$ cat src/rtl/regfile_arb_pkg.sv
// Shared types and constants for the register-file write arbiter.
package regfile_arb_pkg;

    localparam int DEF_DATA_W = 32;
    localparam int DEF_ADDR_W = 5;

    // Writes to register 0 are architecturally discarded.
    localparam logic [DEF_ADDR_W-1:0] REG_ZERO = 5'd0;

    // Which slot, if any, owns the write port this cycle.
    typedef enum logic [1:0] {
        GNT_NONE = 2'd0,
        GNT_PIPE = 2'd1,
        GNT_ACC  = 2'd2
    } grant_e;

endpackage

$ cat src/rtl/write_slot.sv
// One-entry holding slot: valid/ready intake, register-0 drop, clear on grant.
module write_slot
    import regfile_arb_pkg::*;
#(
    parameter int DATA_W = DEF_DATA_W,
    parameter int ADDR_W = DEF_ADDR_W
) (
    input  logic              Clk,
    input  logic              Rst,
    input  logic              inValid,
    input  logic [ADDR_W-1:0] inReg,
    input  logic [DATA_W-1:0] inData,
    input  logic              grant,
    output logic              ready,
    output logic              held,
    output logic              load,
    output logic [ADDR_W-1:0] slotReg,
    output logic [DATA_W-1:0] slotData
);

    // Ready depends only on state, so a new entry can replace one issuing now.
    assign ready = ~held | grant;

    // A register-0 request completes its handshake but is never stored.
    assign load = inValid & ready & (inReg != ADDR_W'(REG_ZERO));

    // Slot storage: load new entry, otherwise release it when it issues.
    always_ff @(posedge Clk or negedge Rst) begin
        // NOTE: the payload is reset as well so nothing downstream ever sees X.
        if (!Rst) begin
            held     <= 1'b0;
            slotReg  <= '0;
            slotData <= '0;
        end else if (load) begin
            // NOTE: non-blocking assignments so every flop samples pre-edge values.
            held     <= 1'b1;
            slotReg  <= inReg;
            slotData <= inData;
        end else if (grant) begin
            held     <= 1'b0;
        end
    end

endmodule

$ cat src/rtl/regfile_write_arbiter.sv
// Shares the register-file write port between pipeline and SAD accelerator.
module regfile_write_arbiter
    import regfile_arb_pkg::*;
#(
    parameter int DATA_W       = DEF_DATA_W,
    parameter int ADDR_W       = DEF_ADDR_W,
    parameter int STARVE_LIMIT = 4
) (
    input  logic              Clk,
    input  logic              Rst,
    input  logic              pipe_valid,
    input  logic [ADDR_W-1:0] pipe_reg,
    input  logic [DATA_W-1:0] pipe_data,
    output logic              pipe_ready,
    input  logic              acc_valid,
    input  logic [ADDR_W-1:0] acc_reg,
    input  logic [DATA_W-1:0] acc_data,
    output logic              acc_ready,
    output logic              RegWrite,
    output logic [ADDR_W-1:0] WriteRegister,
    output logic [DATA_W-1:0] WriteData,
    output logic              busy
);

    localparam int CNT_W = 4;
    localparam logic [CNT_W-1:0] LIMIT = CNT_W'(STARVE_LIMIT);

    logic              heldPipe, heldAcc;
    logic              loadPipe, loadAcc;
    logic [ADDR_W-1:0] pipeRegQ, accRegQ;
    logic [DATA_W-1:0] pipeDataQ, accDataQ;
    grant_e            grantSel;
    logic              grantPipe, grantAcc;
    logic              accOlder;
    logic [CNT_W-1:0]  starveCnt;

    write_slot #(.DATA_W(DATA_W), .ADDR_W(ADDR_W)) pipeSlot (
        .Clk      (Clk),
        .Rst      (Rst),
        .inValid  (pipe_valid),
        .inReg    (pipe_reg),
        .inData   (pipe_data),
        .grant    (grantPipe),
        .ready    (pipe_ready),
        .held     (heldPipe),
        .load     (loadPipe),
        .slotReg  (pipeRegQ),
        .slotData (pipeDataQ)
    );

    write_slot #(.DATA_W(DATA_W), .ADDR_W(ADDR_W)) accSlot (
        .Clk      (Clk),
        .Rst      (Rst),
        .inValid  (acc_valid),
        .inReg    (acc_reg),
        .inData   (acc_data),
        .grant    (grantAcc),
        .ready    (acc_ready),
        .held     (heldAcc),
        .load     (loadAcc),
        .slotReg  (accRegQ),
        .slotData (accDataQ)
    );

    // Pick the winner: same-register hazards by age, else pipeline unless starving.
    always_comb begin
        // NOTE: default assigned first so every path drives grantSel (no latch).
        grantSel = GNT_NONE;
        if (heldPipe && heldAcc) begin
            if (pipeRegQ == accRegQ)
                grantSel = accOlder ? GNT_ACC : GNT_PIPE;
            else if (starveCnt == LIMIT)
                grantSel = GNT_ACC;
            else
                grantSel = GNT_PIPE;
        end else if (heldPipe) begin
            grantSel = GNT_PIPE;
        end else if (heldAcc) begin
            grantSel = GNT_ACC;
        end
    end

    assign grantPipe = (grantSel == GNT_PIPE);
    assign grantAcc  = (grantSel == GNT_ACC);
    assign busy      = heldPipe | heldAcc;

    // Age bit: set means the accelerator entry is older than the pipeline entry.
    always_ff @(posedge Clk or negedge Rst) begin
        if (!Rst)
            accOlder <= 1'b0;
        else if (loadPipe && heldAcc && !grantAcc)
            accOlder <= 1'b1;
        else if (loadAcc && heldPipe && !grantPipe)
            accOlder <= 1'b0;
        else if (grantSel != GNT_NONE)
            accOlder <= 1'b0;
    end

    // Count cycles the accelerator waits while held; saturate at the limit.
    always_ff @(posedge Clk or negedge Rst) begin
        if (!Rst)
            starveCnt <= '0;
        else if (!heldAcc || grantAcc)
            starveCnt <= '0;
        else if (starveCnt != LIMIT)
            starveCnt <= starveCnt + 1'b1;
    end

    // Registered write port; index/data hold their last value when idle.
    always_ff @(posedge Clk or negedge Rst) begin
        if (!Rst) begin
            RegWrite      <= 1'b0;
            WriteRegister <= '0;
            WriteData     <= '0;
        end else if (grantSel != GNT_NONE) begin
            RegWrite      <= 1'b1;
            WriteRegister <= grantAcc ? accRegQ  : pipeRegQ;
            WriteData     <= grantAcc ? accDataQ : pipeDataQ;
        end else begin
            RegWrite      <= 1'b0;
        end
    end

endmodule

$ cat config.mk
export PLATFORM = asap7
export DESIGN_NAME = regfile_write_arbiter
export DESIGN_NICKNAME = d
export VERILOG_FILES = /design/src/rtl/regfile_arb_pkg.sv /design/src/rtl/write_slot.sv /design/src/rtl/regfile_write_arbiter.sv
export SDC_FILE = /design/constraint.sdc
export NUM_CORES = 1
export LEC_CHECK = 0
export ABC_AREA = 1
export BUFFER_PORTS_ARGS = -buffer_cell BUFx2_ASAP7_75t_R
export CAP_MARGIN = 25
export CORE_AREA = 1 1 25.4 13.5
export CORNER = TC
export CTS_BUF_LIST = BUFx16f_ASAP7_75t_R
export DETAILED_ROUTE_END_ITERATION = 10
export DIE_AREA = 0 0 26.4 14.5
export PLACE_DENSITY = 0.67
export SKIP_CTS_REPAIR_TIMING = 1
export SYNTH_ARGS = -nofsm -noshare
export SYNTH_HDL_FRONTEND = slang
export SYNTH_SLANG_ARGS = --single-unit
$ cat constraint.sdc
# times in ps, capacitances in fF
create_clock -name Clk -period 933 [get_ports Clk]
set_input_delay 93.3 -clock Clk [delete_from_list [all_inputs] [get_ports Clk]]
set_output_delay 93.3 -clock Clk [all_outputs]
set_load 10 [all_outputs]
==> results_dict.tcl, run 1 <==
set metrics [dict create \
    peakVddDrop_uv 1930 \
    clock_sinks 119 \
    maxSlewViolCount 0 \
    path_class "flip-flop to primary output" \
    startpoint_type "flip-flop" \
    synthCells 740 \
    slew_headroom 0.265 \
    slowest_stage "AND2x2" \
    slowest_delay_ps 114 \
    timing.hold.ws_ps 49.9 \
    wl_m4_um 233 \
    yosys.area.top_type_share 0.439 \
    required_ps 840 \
    maxCapViolations 0 \
    outcome "finished clean" \
    syn_to_final_growth_pct 19.7 \
    synthArstFlopShare 1.00 \
    synth.distinct_cells 24 \
    leakagePower_nw 75.2 \
    wl_m3_um 921 \
    dp_slack_ps 494 \
    drive_above_1_share 0.179 \
    hold_path.class "primary input to flip-flop" \
    critical_path_arrival_ps 358 \
    drt_wl_total_um 2250 \
    worst_slack_ps 482 \
    clock_latency_ps 62 \
    htree_levels 4 \
    clkTransAtPathRegs_ps 11 \
    ys.warnings.count 1 \
    cp_max_fo 39 \
    yosys.area.top_type "DFFASRHQNx1" \
    fin_crit_ps 451 \
    synth_top_flop_cell "DFFASRHQNx1" \
    clock-root-buffer "BUFx16f" \
    tightest_slew_ps 235 \
    post_drt_wl_per_cell_um 2.12 \
    die-area_um2 383 \
    avgViaCountPerCell 6.56 \
    synth_common_cells "163 x INVx1, 150 x OAI21x1, 119 x DFFASRHQNx1" \
    power.density_nw_per_um2 4360 \
    power.total_w 0.000537 \
    grt_pass1_vias 6332 \
    core_area_um2 302 \
    drc 0 \
    grt_pass1_wl_um 3490 \
    initial_core_util 0.340 \
    cts_tree "done" \
    final_core_util 0.407 \
    fp-row-count 46 \
    worstPathCellList "AND2x2 > INVx1 > BUFx2" \
    die_w_um 26.4 \
    nFillCells 1509 \
    timing.fmax_mhz 2220 \
    grt_max_degree 75 \
    tns_ps 0 \
    hpwl_um 1540 \
    final_nets 1038 \
    cp-end-kind "primary output" \
    finalCritPeriodShare 0.484 \
    grt.total_usage 0.0742 \
    globalRoute.totalOverflow 0 \
    first_pass_iters 3 \
    numCtsBuffers 17 \
    die_y_um 14.5 \
    synthTopCellsByArea "DFFASRHQNx1 44%, OAI21x1 17%, NAND3x1 12%" \
    yosysSeqAreaShare 0.439 \
    synth-seq-cells 119 \
    finalSetupViolCount 0 \
    rsz0062_at_grt "false" \
    skew_ps 8.21 \
    num_vias 6981 \
    antenna_cells 0 \
    drt-m2-wl_um 1030 \
    io_buffers 118 \
    yosys.cell_count.top_type "INVx1" \
    finalWeightedCongestion 0.542 \
    clock_tree.buffer_depth 2 \
    synth.cell_area_um2 103 \
    ant_nets 0 \
    dr.first_iter.drc_count 95 \
    hold_viol_final 0 \
    syn_avg_cell_area_um2 0.139 \
    pin_count 119 \
]
## through the flow
stage,instance area [µm²],std cells
2_1_floorplan,108,858
3_3_place_gp,117,1032
3_5_place_dp,117,1033
4_1_cts,123,1064
5_1_grt,123,1064
6_report,123,1064
## worst max-delay path: cells and delay by family, from the launching register on
kind                   cells  cell delay, ps
buffers and inverters      2             103
flip-flops                 1              72
AND/OR/NAND/NOR            1             114
## area by class of cell
type / count / area, µm² / area share
flip-flops and latches: 119 / 45.1 / 0.367
clock inverters: 14 / 0.889 / 0.00723
repair buffers: 130 / 9.78 / 0.0795
multi-input cells: 409 / 46.7 / 0.379
well taps: 92 / 2.68 / 0.0218
inverters: 164 / 7.22 / 0.0587
tie cells: 119 / 5.21 / 0.0423
clock buffers: 17 / 5.45 / 0.0443
## flip-flops by register name, indices dropped and copies added, names as in the netlist
| signal | count |
|---|---|
| RegWrite | 1 |
| WriteData | 32 |
| WriteRegister | 5 |
| accOlder | 1 |
| accSlot.held | 1 |
| accSlot.slotData | 32 |
| accSlot.slotReg | 5 |
| pipeSlot.held | 1 |
| pipeSlot.slotData | 32 |
| pipeSlot.slotReg | 5 |
| starveCnt | 4 |
## worst paths after layout
kind                                    endpoint            startpoint  cells after the start  slack [ps]
max reg2reg                         WriteData[6]          accSlot.held                      5         487
min reg2reg                        WriteData[15]  accSlot.slotData[15]                      3          65
min in group asynchronous  pipeSlot.slotData[15]                   Rst                      1          55
max                                         busy         pipeSlot.held                      3         482
max in group asynchronous     accSlot.slotReg[4]                   Rst                      2         688
min                         pipeSlot.slotData[2]          pipe_data[2]                      3          50
## cells by family (layout without fill, tap and decap cells)
family | Yosys count | count (layout) | share of synthesized area
simple gates | 248 | 248 | 0.269
xor+xnor | 6 | 6 | 0.00937
flops | 119 | 119 | 0.439
other cells | 1 | 119 | 0.000426
buf+inv | 211 | 325 | 0.106
compound gates | 155 | 155 | 0.176
## routing by layer
| layer | GRT usage | share of wire | vias up |
|---|---|---|---|
| M7 | 0 | 0 | - |
| M6 | 0 | 0 | 0 |
| M5 | 0.0206 | 0.030 | 0 |
| M4 | 0.0278 | 0.10 | 89 |
| M3 | 0.121 | 0.41 | 425 |
| M2 | 0.198 | 0.46 | 3887 |
| M1 | - | - | 2580 |
## power breakdown
group	total [W]	switching [W]	internal (W)	leakage [nW]
clock	0.000202	0.0000744	0.000128	9.54
combinational	0.000172	0.000125	0.0000467	45.4
sequential	0.000163	0.0000102	0.000152	20.3
## cells in the final DEF, fill, tap and decap left out, drive strengths merged
cell type / synthesis / final
NOR3: 1 / 1
BUF: 47 / 147
AND2: 1 / 1
DFFASRHQN: 119 / 119
OR4: 1 / 1
OAI22: 1 / 1
INV: 164 / 178
NAND2: 119 / 119
OA21: 2 / 2
XOR2: 6 / 6
AOI21: 2 / 2
TIEHI: 1 / 119
NAND3: 77 / 77
AND3: 4 / 4
OR3: 2 / 2
OAI21: 150 / 150
NOR2: 43 / 43
Power figures use the tool's default switching activity.
==> inputs of run 2 (changes only) <==
--- a/config.mk
+++ b/config.mk
@@ -5,15 +5,15 @@
 export SDC_FILE = /design/constraint.sdc
 export NUM_CORES = 1
 export LEC_CHECK = 0
-export ABC_AREA = 1
+export ABC_AREA = 0
 export BUFFER_PORTS_ARGS = -buffer_cell BUFx2_ASAP7_75t_R
 export CAP_MARGIN = 25
-export CORE_AREA = 1 1 25.4 13.5
+export CORE_AREA = 1 1 23.1 12.3
 export CORNER = TC
 export CTS_BUF_LIST = BUFx16f_ASAP7_75t_R
 export DETAILED_ROUTE_END_ITERATION = 10
-export DIE_AREA = 0 0 26.4 14.5
-export PLACE_DENSITY = 0.67
+export DIE_AREA = 0 0 24.1 13.3
+export PLACE_DENSITY = 0.69
 export SKIP_CTS_REPAIR_TIMING = 1
 export SYNTH_ARGS = -nofsm -noshare
 export SYNTH_HDL_FRONTEND = slang
==> constraint.sdc (replaced) <==
# times in ps, capacitances in fF
create_clock -name Clk -period 410 [get_ports Clk]
set_input_delay 41 -clock Clk [delete_from_list [all_inputs] [get_ports Clk]]
set_output_delay 41 -clock Clk [all_outputs]
set_load 10 [all_outputs]
==> run 2 against run 1 <==
Clock skew shrank 1.4 ps. Final cell count fell by 18%. Hold slack worse by 47 ps. Via count fell by 5.9%. Global-route usage grew 1.0 points. Routed wire length shrank 2.8%. Cell area is 15% lower. Power is 140% higher. Critical endpoint is now acc_ready. Largest cell class is now sequential cells.
==> results_dict.tcl, run 2 <==
set metrics [dict create \
    path_class "flip-flop to primary output" \
    hold_path.class "primary input to asynchronous set/reset pin" \
    drc 0 \
    synth-seq-cells 119 \
    maxCapViolations 0 \
    critical-path-top-cell-by-count "INVx1" \
    htree_levels 4 \
    power.density_nw_per_um2 12200 \
    final_cell_mix "120 x INVx1, 119 x DFFASRHQNx1, 119 x TIEHIx1" \
    post_drt_wl_per_cell_um 2.50 \
    dr.first_iter.drc_count 188 \
    slowest_stage "DFFASRHQNx1" \
    synth_common_cells "119 x DFFASRHQNx1, 117 x INVx1, 38 x NOR2x1, 38 x OR4x1" \
    outcome "finished clean" \
    synthTopCellsByArea "DFFASRHQNx1 54%, AO222x2 7.7%, INVx1 6.1%" \
    clock-root-buffer "BUFx16f" \
    yosys.area.top_type "DFFASRHQNx1" \
    rsz0062_at_grt "false" \
    synth.cell_area_um2 84.2 \
    yosys.area.top_type_share 0.536 \
    syn_to_final_growth_pct 24.8 \
    numCtsBuffers 17 \
    finalWeightedCongestion 0.551 \
    dp_slack_ps 64.7 \
    synth_top_flop_cell "DFFASRHQNx1" \
    clkTransAtPathRegs_ps 12 \
    regArea_um2 45.1 \
    r2r_end "pipeSlot.slotData[2]" \
    drt_wl_total_um 2190 \
    globalRoute.totalOverflow 0 \
    die_w_um 24.1 \
    rr_worst_depth 6 \
    finalCritPeriodShare 0.954 \
    antenna_cells 0 \
    timing.rr.start "pipeSlot.slotReg[3]" \
    yosysSeqAreaShare 0.536 \
    cp_max_fo 16 \
    power.total_w 0.00128 \
    final_core_util 0.431 \
    required_ps 369 \
    r2r_slack_ps 65 \
    core_area_um2 244 \
    hpwl_um 1540 \
    grt_max_degree 63 \
    grt_pass1_wl_um 3320 \
    worst_slack_ps 18.9 \
    avgViaCountPerCell 7.52 \
    nFillCells 1206 \
    cp-end-kind "primary output" \
    tns_ps 0 \
    ys.warnings.count 1 \
    pin_count 119 \
    cts_tree "done" \
    ant_nets 0 \
    grt.total_usage 0.0843 \
    crit_cells 6 \
    initial_core_util 0.345 \
    crit_family "compound AO/OA/AOI/OAI gates" \
    worstPathCellList "INVx1 > AO221x2 > OA31x2 > OR2x6 > INVx1 > BUFx2" \
    synthArstFlopShare 1.00 \
    timing.fmax_mhz 2560 \
    peakVddDrop_uv 5840 \
    io_buffers 118 \
    synth.distinct_cells 35 \
    maxSlewViolCount 0 \
    biggestRegsByFlops "WriteData (32), accSlot.slotData (32), pipeSlot.slotData (32)" \
    yosys.cell_count.top_type "DFFASRHQNx1" \
    critical_path_arrival_ps 350 \
    clock_tree.buffer_depth 2 \
    skew_ps 6.81 \
    slew_headroom 0.287 \
    slowest_delay_ps 74 \
    final_common_cell "INVx1" \
    hold_viol_final 0 \
    clock_latency_ps 61 \
    fp-row-count 41 \
    die_y_um 13.3 \
    worst-path-buf-inv 3 \
    leakagePower_nw 66.9 \
    startpoint_type "flip-flop" \
    fin_crit_ps 391 \
    syn_avg_cell_area_um2 0.153 \
    num_vias 6570 \
    clock_sinks 119 \
    synthCells 549 \
    multi_input_area_um2 30.2 \
    first_pass_iters 4 \
    grt_pass1_vias 5817 \
    finalSetupViolCount 0 \
    final_nets 857 \
    die-area_um2 321 \
    drive_above_1_share 0.331 \
    tightest_slew_ps 228 \
]
## run 2: changes by cell type in the layout (fill, tap and decap cells not counted), moves of 37 or more
| cell | change |
|---|---|
| AO21x1 | +37 |
| OR4x1 | +37 |
| OAI21x1 | -149 |
| NAND2x1 | -114 |
| INVx1 | -43 |
| NAND3x1 | -76 |
| AO222x2 | +37 |
| AND4x1 | +37 |
## run 2: metrics by stage
step           hold slack (ps)  area, µm²  instances
2_1_floorplan             19.8       89.3        667
3_3_place_gp              69.3       98.4        841
3_5_place_dp              69.7       98.4        841
4_1_cts                   6.79        105        873
5_1_grt                   9.40        105        874
6_report                  3.22        105        874
## run 2: worst max-delay path by stage
stage / start / to / slack [ps]
finish: accSlot.slotReg[4] / acc_ready / 19
global route: accSlot.slotReg[4] / acc_ready / 10
CTS: accSlot.slotReg[3] / acc_ready / 1
detailed placement: accSlot.slotReg[3] / pipeSlot.slotReg[3] / 65
global placement: accSlot.slotReg[3] / pipeSlot.slotReg[2] / 71
floorplan: accSlot.slotReg[3] / acc_ready / 73
## run 2: cell families (layout without fill, tap and decap cells)
family / count (synthesis) / count (layout) / synth area share
other cells: 1 / 119 / 0.000520
compound gates: 124 / 124 / 0.186
xor+xnor: 6 / 6 / 0.0116
flops: 119 / 119 / 0.536
buf+inv: 164 / 289 / 0.108
simple gates: 135 / 135 / 0.158
## run 2: layout make-up
type / instances / area share
repair buffers: 140 / 0.102
clock buffers: 17 / 0.0519
tie cells: 119 / 0.0495
well taps: 82 / 0.0228
clock inverters: 15 / 0.00860
inverters: 117 / 0.0487
flip-flops and latches: 119 / 0.429
multi-input cells: 265 / 0.287
## run 2: where the power goes
group          switching, W  leakage [nW]  internal (W)
Clock              0.000167          9.52      0.000291
Sequential        0.0000346          21.1      0.000380
Combinational      0.000263          36.2      0.000144
Total              0.000464          66.9      0.000816
## run 2: per-layer routing
metal,wire length [µm],track usage
M2,872,0.218
M3,924,0.140
M4,313,0.0386
M5,79,0.0238
M6,0,0
M7,0,0
## run 2: worst register-to-register path: stages, from the launching register on
cell and delay (ps):
DFFASRHQNx1 68, XOR2x1 35, AO221x1 42, OR4x1 60
NAND3x2 44, BUFx3 45, AO21x1 31
==> inputs of run 3 (changes only) <==
--- a/config.mk
+++ b/config.mk
@@ -6,7 +6,7 @@
 export NUM_CORES = 1
 export LEC_CHECK = 0
 export ABC_AREA = 0
-export BUFFER_PORTS_ARGS = -buffer_cell BUFx2_ASAP7_75t_R
+export BUFFER_PORTS_ARGS = -buffer_cell BUFx3_ASAP7_75t_R
 export CAP_MARGIN = 25
 export CORE_AREA = 1 1 23.1 12.3
 export CORNER = TC
==> run 3 against run 2 <==
Setup slack got worse by 14 ps. Clock skew decreased by 1.4 ps. Via count fell by 2.7%. Hold slack improved by 6.1 ps. Count of clock-buffer cells in the layout stayed put. Clock power up 5.5%. First-iteration DRC count rose by 18%. Flip-flop and latch count stayed put. Critical path type unchanged. Final cell count grew 0.23%. Combinational power grew 4%.
==> results_dict.tcl, run 3 (same netlist as run 2, synthesis figures left out) <==
set metrics [dict create \
    clock_latency_ps 60 \
    syn_to_final_growth_pct 27.6 \
    maxSlewViolCount 0 \
    hold_viol_final 0 \
    antenna_cells 0 \
    worst_hold_startpoint "acc_valid" \
    worst_slack_ps 4.63 \
    final_nets 859 \
    grt_max_degree 56 \
    io_buffers 118 \
    skew_ps 5.40 \
    dp_slack_ps 43.3 \
    clock_tree.buffer_depth 2 \
    path_class "flip-flop to primary output" \
    timing.rr.start "pipeSlot.slotReg[1]" \
    globalRoute.totalOverflow 0 \
    fp-row-count 41 \
    hpwl_um 1560 \
    finalSetupViolCount 0 \
    leakagePower_nw 72.0 \
    drc 0 \
    tightest_slew_ps 225 \
    num_vias 6394 \
    cp-end-kind "primary output" \
    final_cell_mix "137 x BUFx3, 119 x DFFASRHQNx1, 119 x TIEHIx1" \
    initial_core_util 0.345 \
    final_common_cell "BUFx3" \
    stdcell_area_um2 107 \
    slew_headroom 0.296 \
    drive_above_1_share 0.336 \
    biggestRegsByFlops "WriteData (32), accSlot.slotData (32), pipeSlot.slotData (32)" \
    outcome "finished clean" \
    clock_sinks 119 \
    cts_tree "done" \
    die-area_um2 321 \
    finalCritPeriodShare 0.989 \
    maxCapViolations 0 \
    cp_max_fo 38 \
    timing.fmax_mhz 2470 \
    numCtsBuffers 17 \
    first_pass_iters 4 \
    core_area_um2 244 \
    startpoint_type "flip-flop" \
    pin_count 119 \
    hold_path.class "primary input to flip-flop" \
    finalWeightedCongestion 0.562 \
    grt_pass1_vias 5708 \
    place_area_um2 100 \
    drt_wl_total_um 2160 \
    die_w_um 24.1 \
    die_y_um 13.3 \
    power.total_w 0.00132 \
    ant_nets 0 \
    avgViaCountPerCell 7.30 \
    r2r_slack_ps 48 \
    fin_crit_ps 405 \
    critical_path_arrival_ps 364 \
    hold_end "accSlot.slotReg[3]" \
    clkTransAtPathRegs_ps 11 \
    peakVddDrop_uv 5370 \
    dr.first_iter.drc_count 222 \
    rsz0062_at_grt "true" \
    required_ps 369 \
    power.density_nw_per_um2 12300 \
    htree_levels 4 \
    rr_worst_depth 6 \
    r2r_end "accSlot.slotData[22]" \
    grt_pass1_wl_um 3230 \
    post_drt_wl_per_cell_um 2.46 \
    grt.total_usage 0.0826 \
    clock-root-buffer "BUFx16f" \
    hold_depth 3 \
]
run 3: cell types whose count changed in the layout (fill, tap and decap cells not counted), moves of 2 or more:
cell | previous run | this run
BUFx2 | 117 | 1
BUFx3 | 21 | 137
INVx2 | 8 | 3
INVx4 | 1 | 5
INVx1 | 120 | 117
INVx5 | 0 | 3
BUFx6f | 1 | 3
INVx6 | 0 | 2
run 3: per-layer routing:
layer  vias up  share of wire  routed length (µm)  GRT usage
M2        3514           0.42                 897      0.219
M5           0          0.047                 101     0.0299
M7           -              0                   0          0
M6           0              0                   0          0
M3         520           0.40                 854      0.128
M4         104           0.14                 307     0.0366
M1        2256              -                   -          -
run 3: area by class of cell:
class / count / area, µm²
Timing Repair Buffer: 142 / 12.7
Tie cell: 119 / 5.21
Inverter: 117 / 5.12
Fill cell: 1176 / 137
Tap cell: 82 / 2.39
Sequential cell: 119 / 45.1
Clock inverter: 15 / 1.30
Multi-Input combinational cell: 265 / 30.1
Clock buffer: 17 / 5.45
run 3: power breakdown:
| group | leakage (nW) | switching (W) | total [W] | internal, W |
|---|---|---|---|---|
| combinational | 40.6 | 0.000264 | 0.000425 | 0.000162 |
| sequential | 21.1 | 0.0000348 | 0.000415 | 0.000380 |
| clock | 10.2 | 0.000184 | 0.000483 | 0.000299 |
| total | 72.0 | 0.000482 | 0.00132 | 0.000841 |
run 3: worst max-delay path: stages (launching register included):
cell and delay, ps:
DFFASRHQNx1 71, XOR2x1 34, AO221x1 42, OR4x1 54, BUFx10 39, NAND2x1 19, INVx1 11, BUFx3 29
run 3: worst max path at each step:
stage          slack (ps)          to          startpoint
6_report                5  pipe_ready  accSlot.slotReg[3]
3_3_place_gp           47  pipe_ready  accSlot.slotReg[3]
5_1_grt                -4  pipe_ready  accSlot.slotReg[3]
3_5_place_dp           43  pipe_ready  accSlot.slotReg[3]
2_1_floorplan          73   acc_ready  accSlot.slotReg[3]
4_1_cts               -23  pipe_ready  accSlot.slotReg[3]
run 3: stage by stage:
stage	setup TNS, ps	utilization	hold WS, ps	cells
2_1_floorplan	0	-	19.8	667
3_3_place_gp	0	0.410	69.4	841
3_5_place_dp	0	0.410	69.7	841
4_1_cts	-29.1	0.438	6.28	873
5_1_grt	-4.41	0.440	10.2	876
6_report	0	0.440	9.32	876
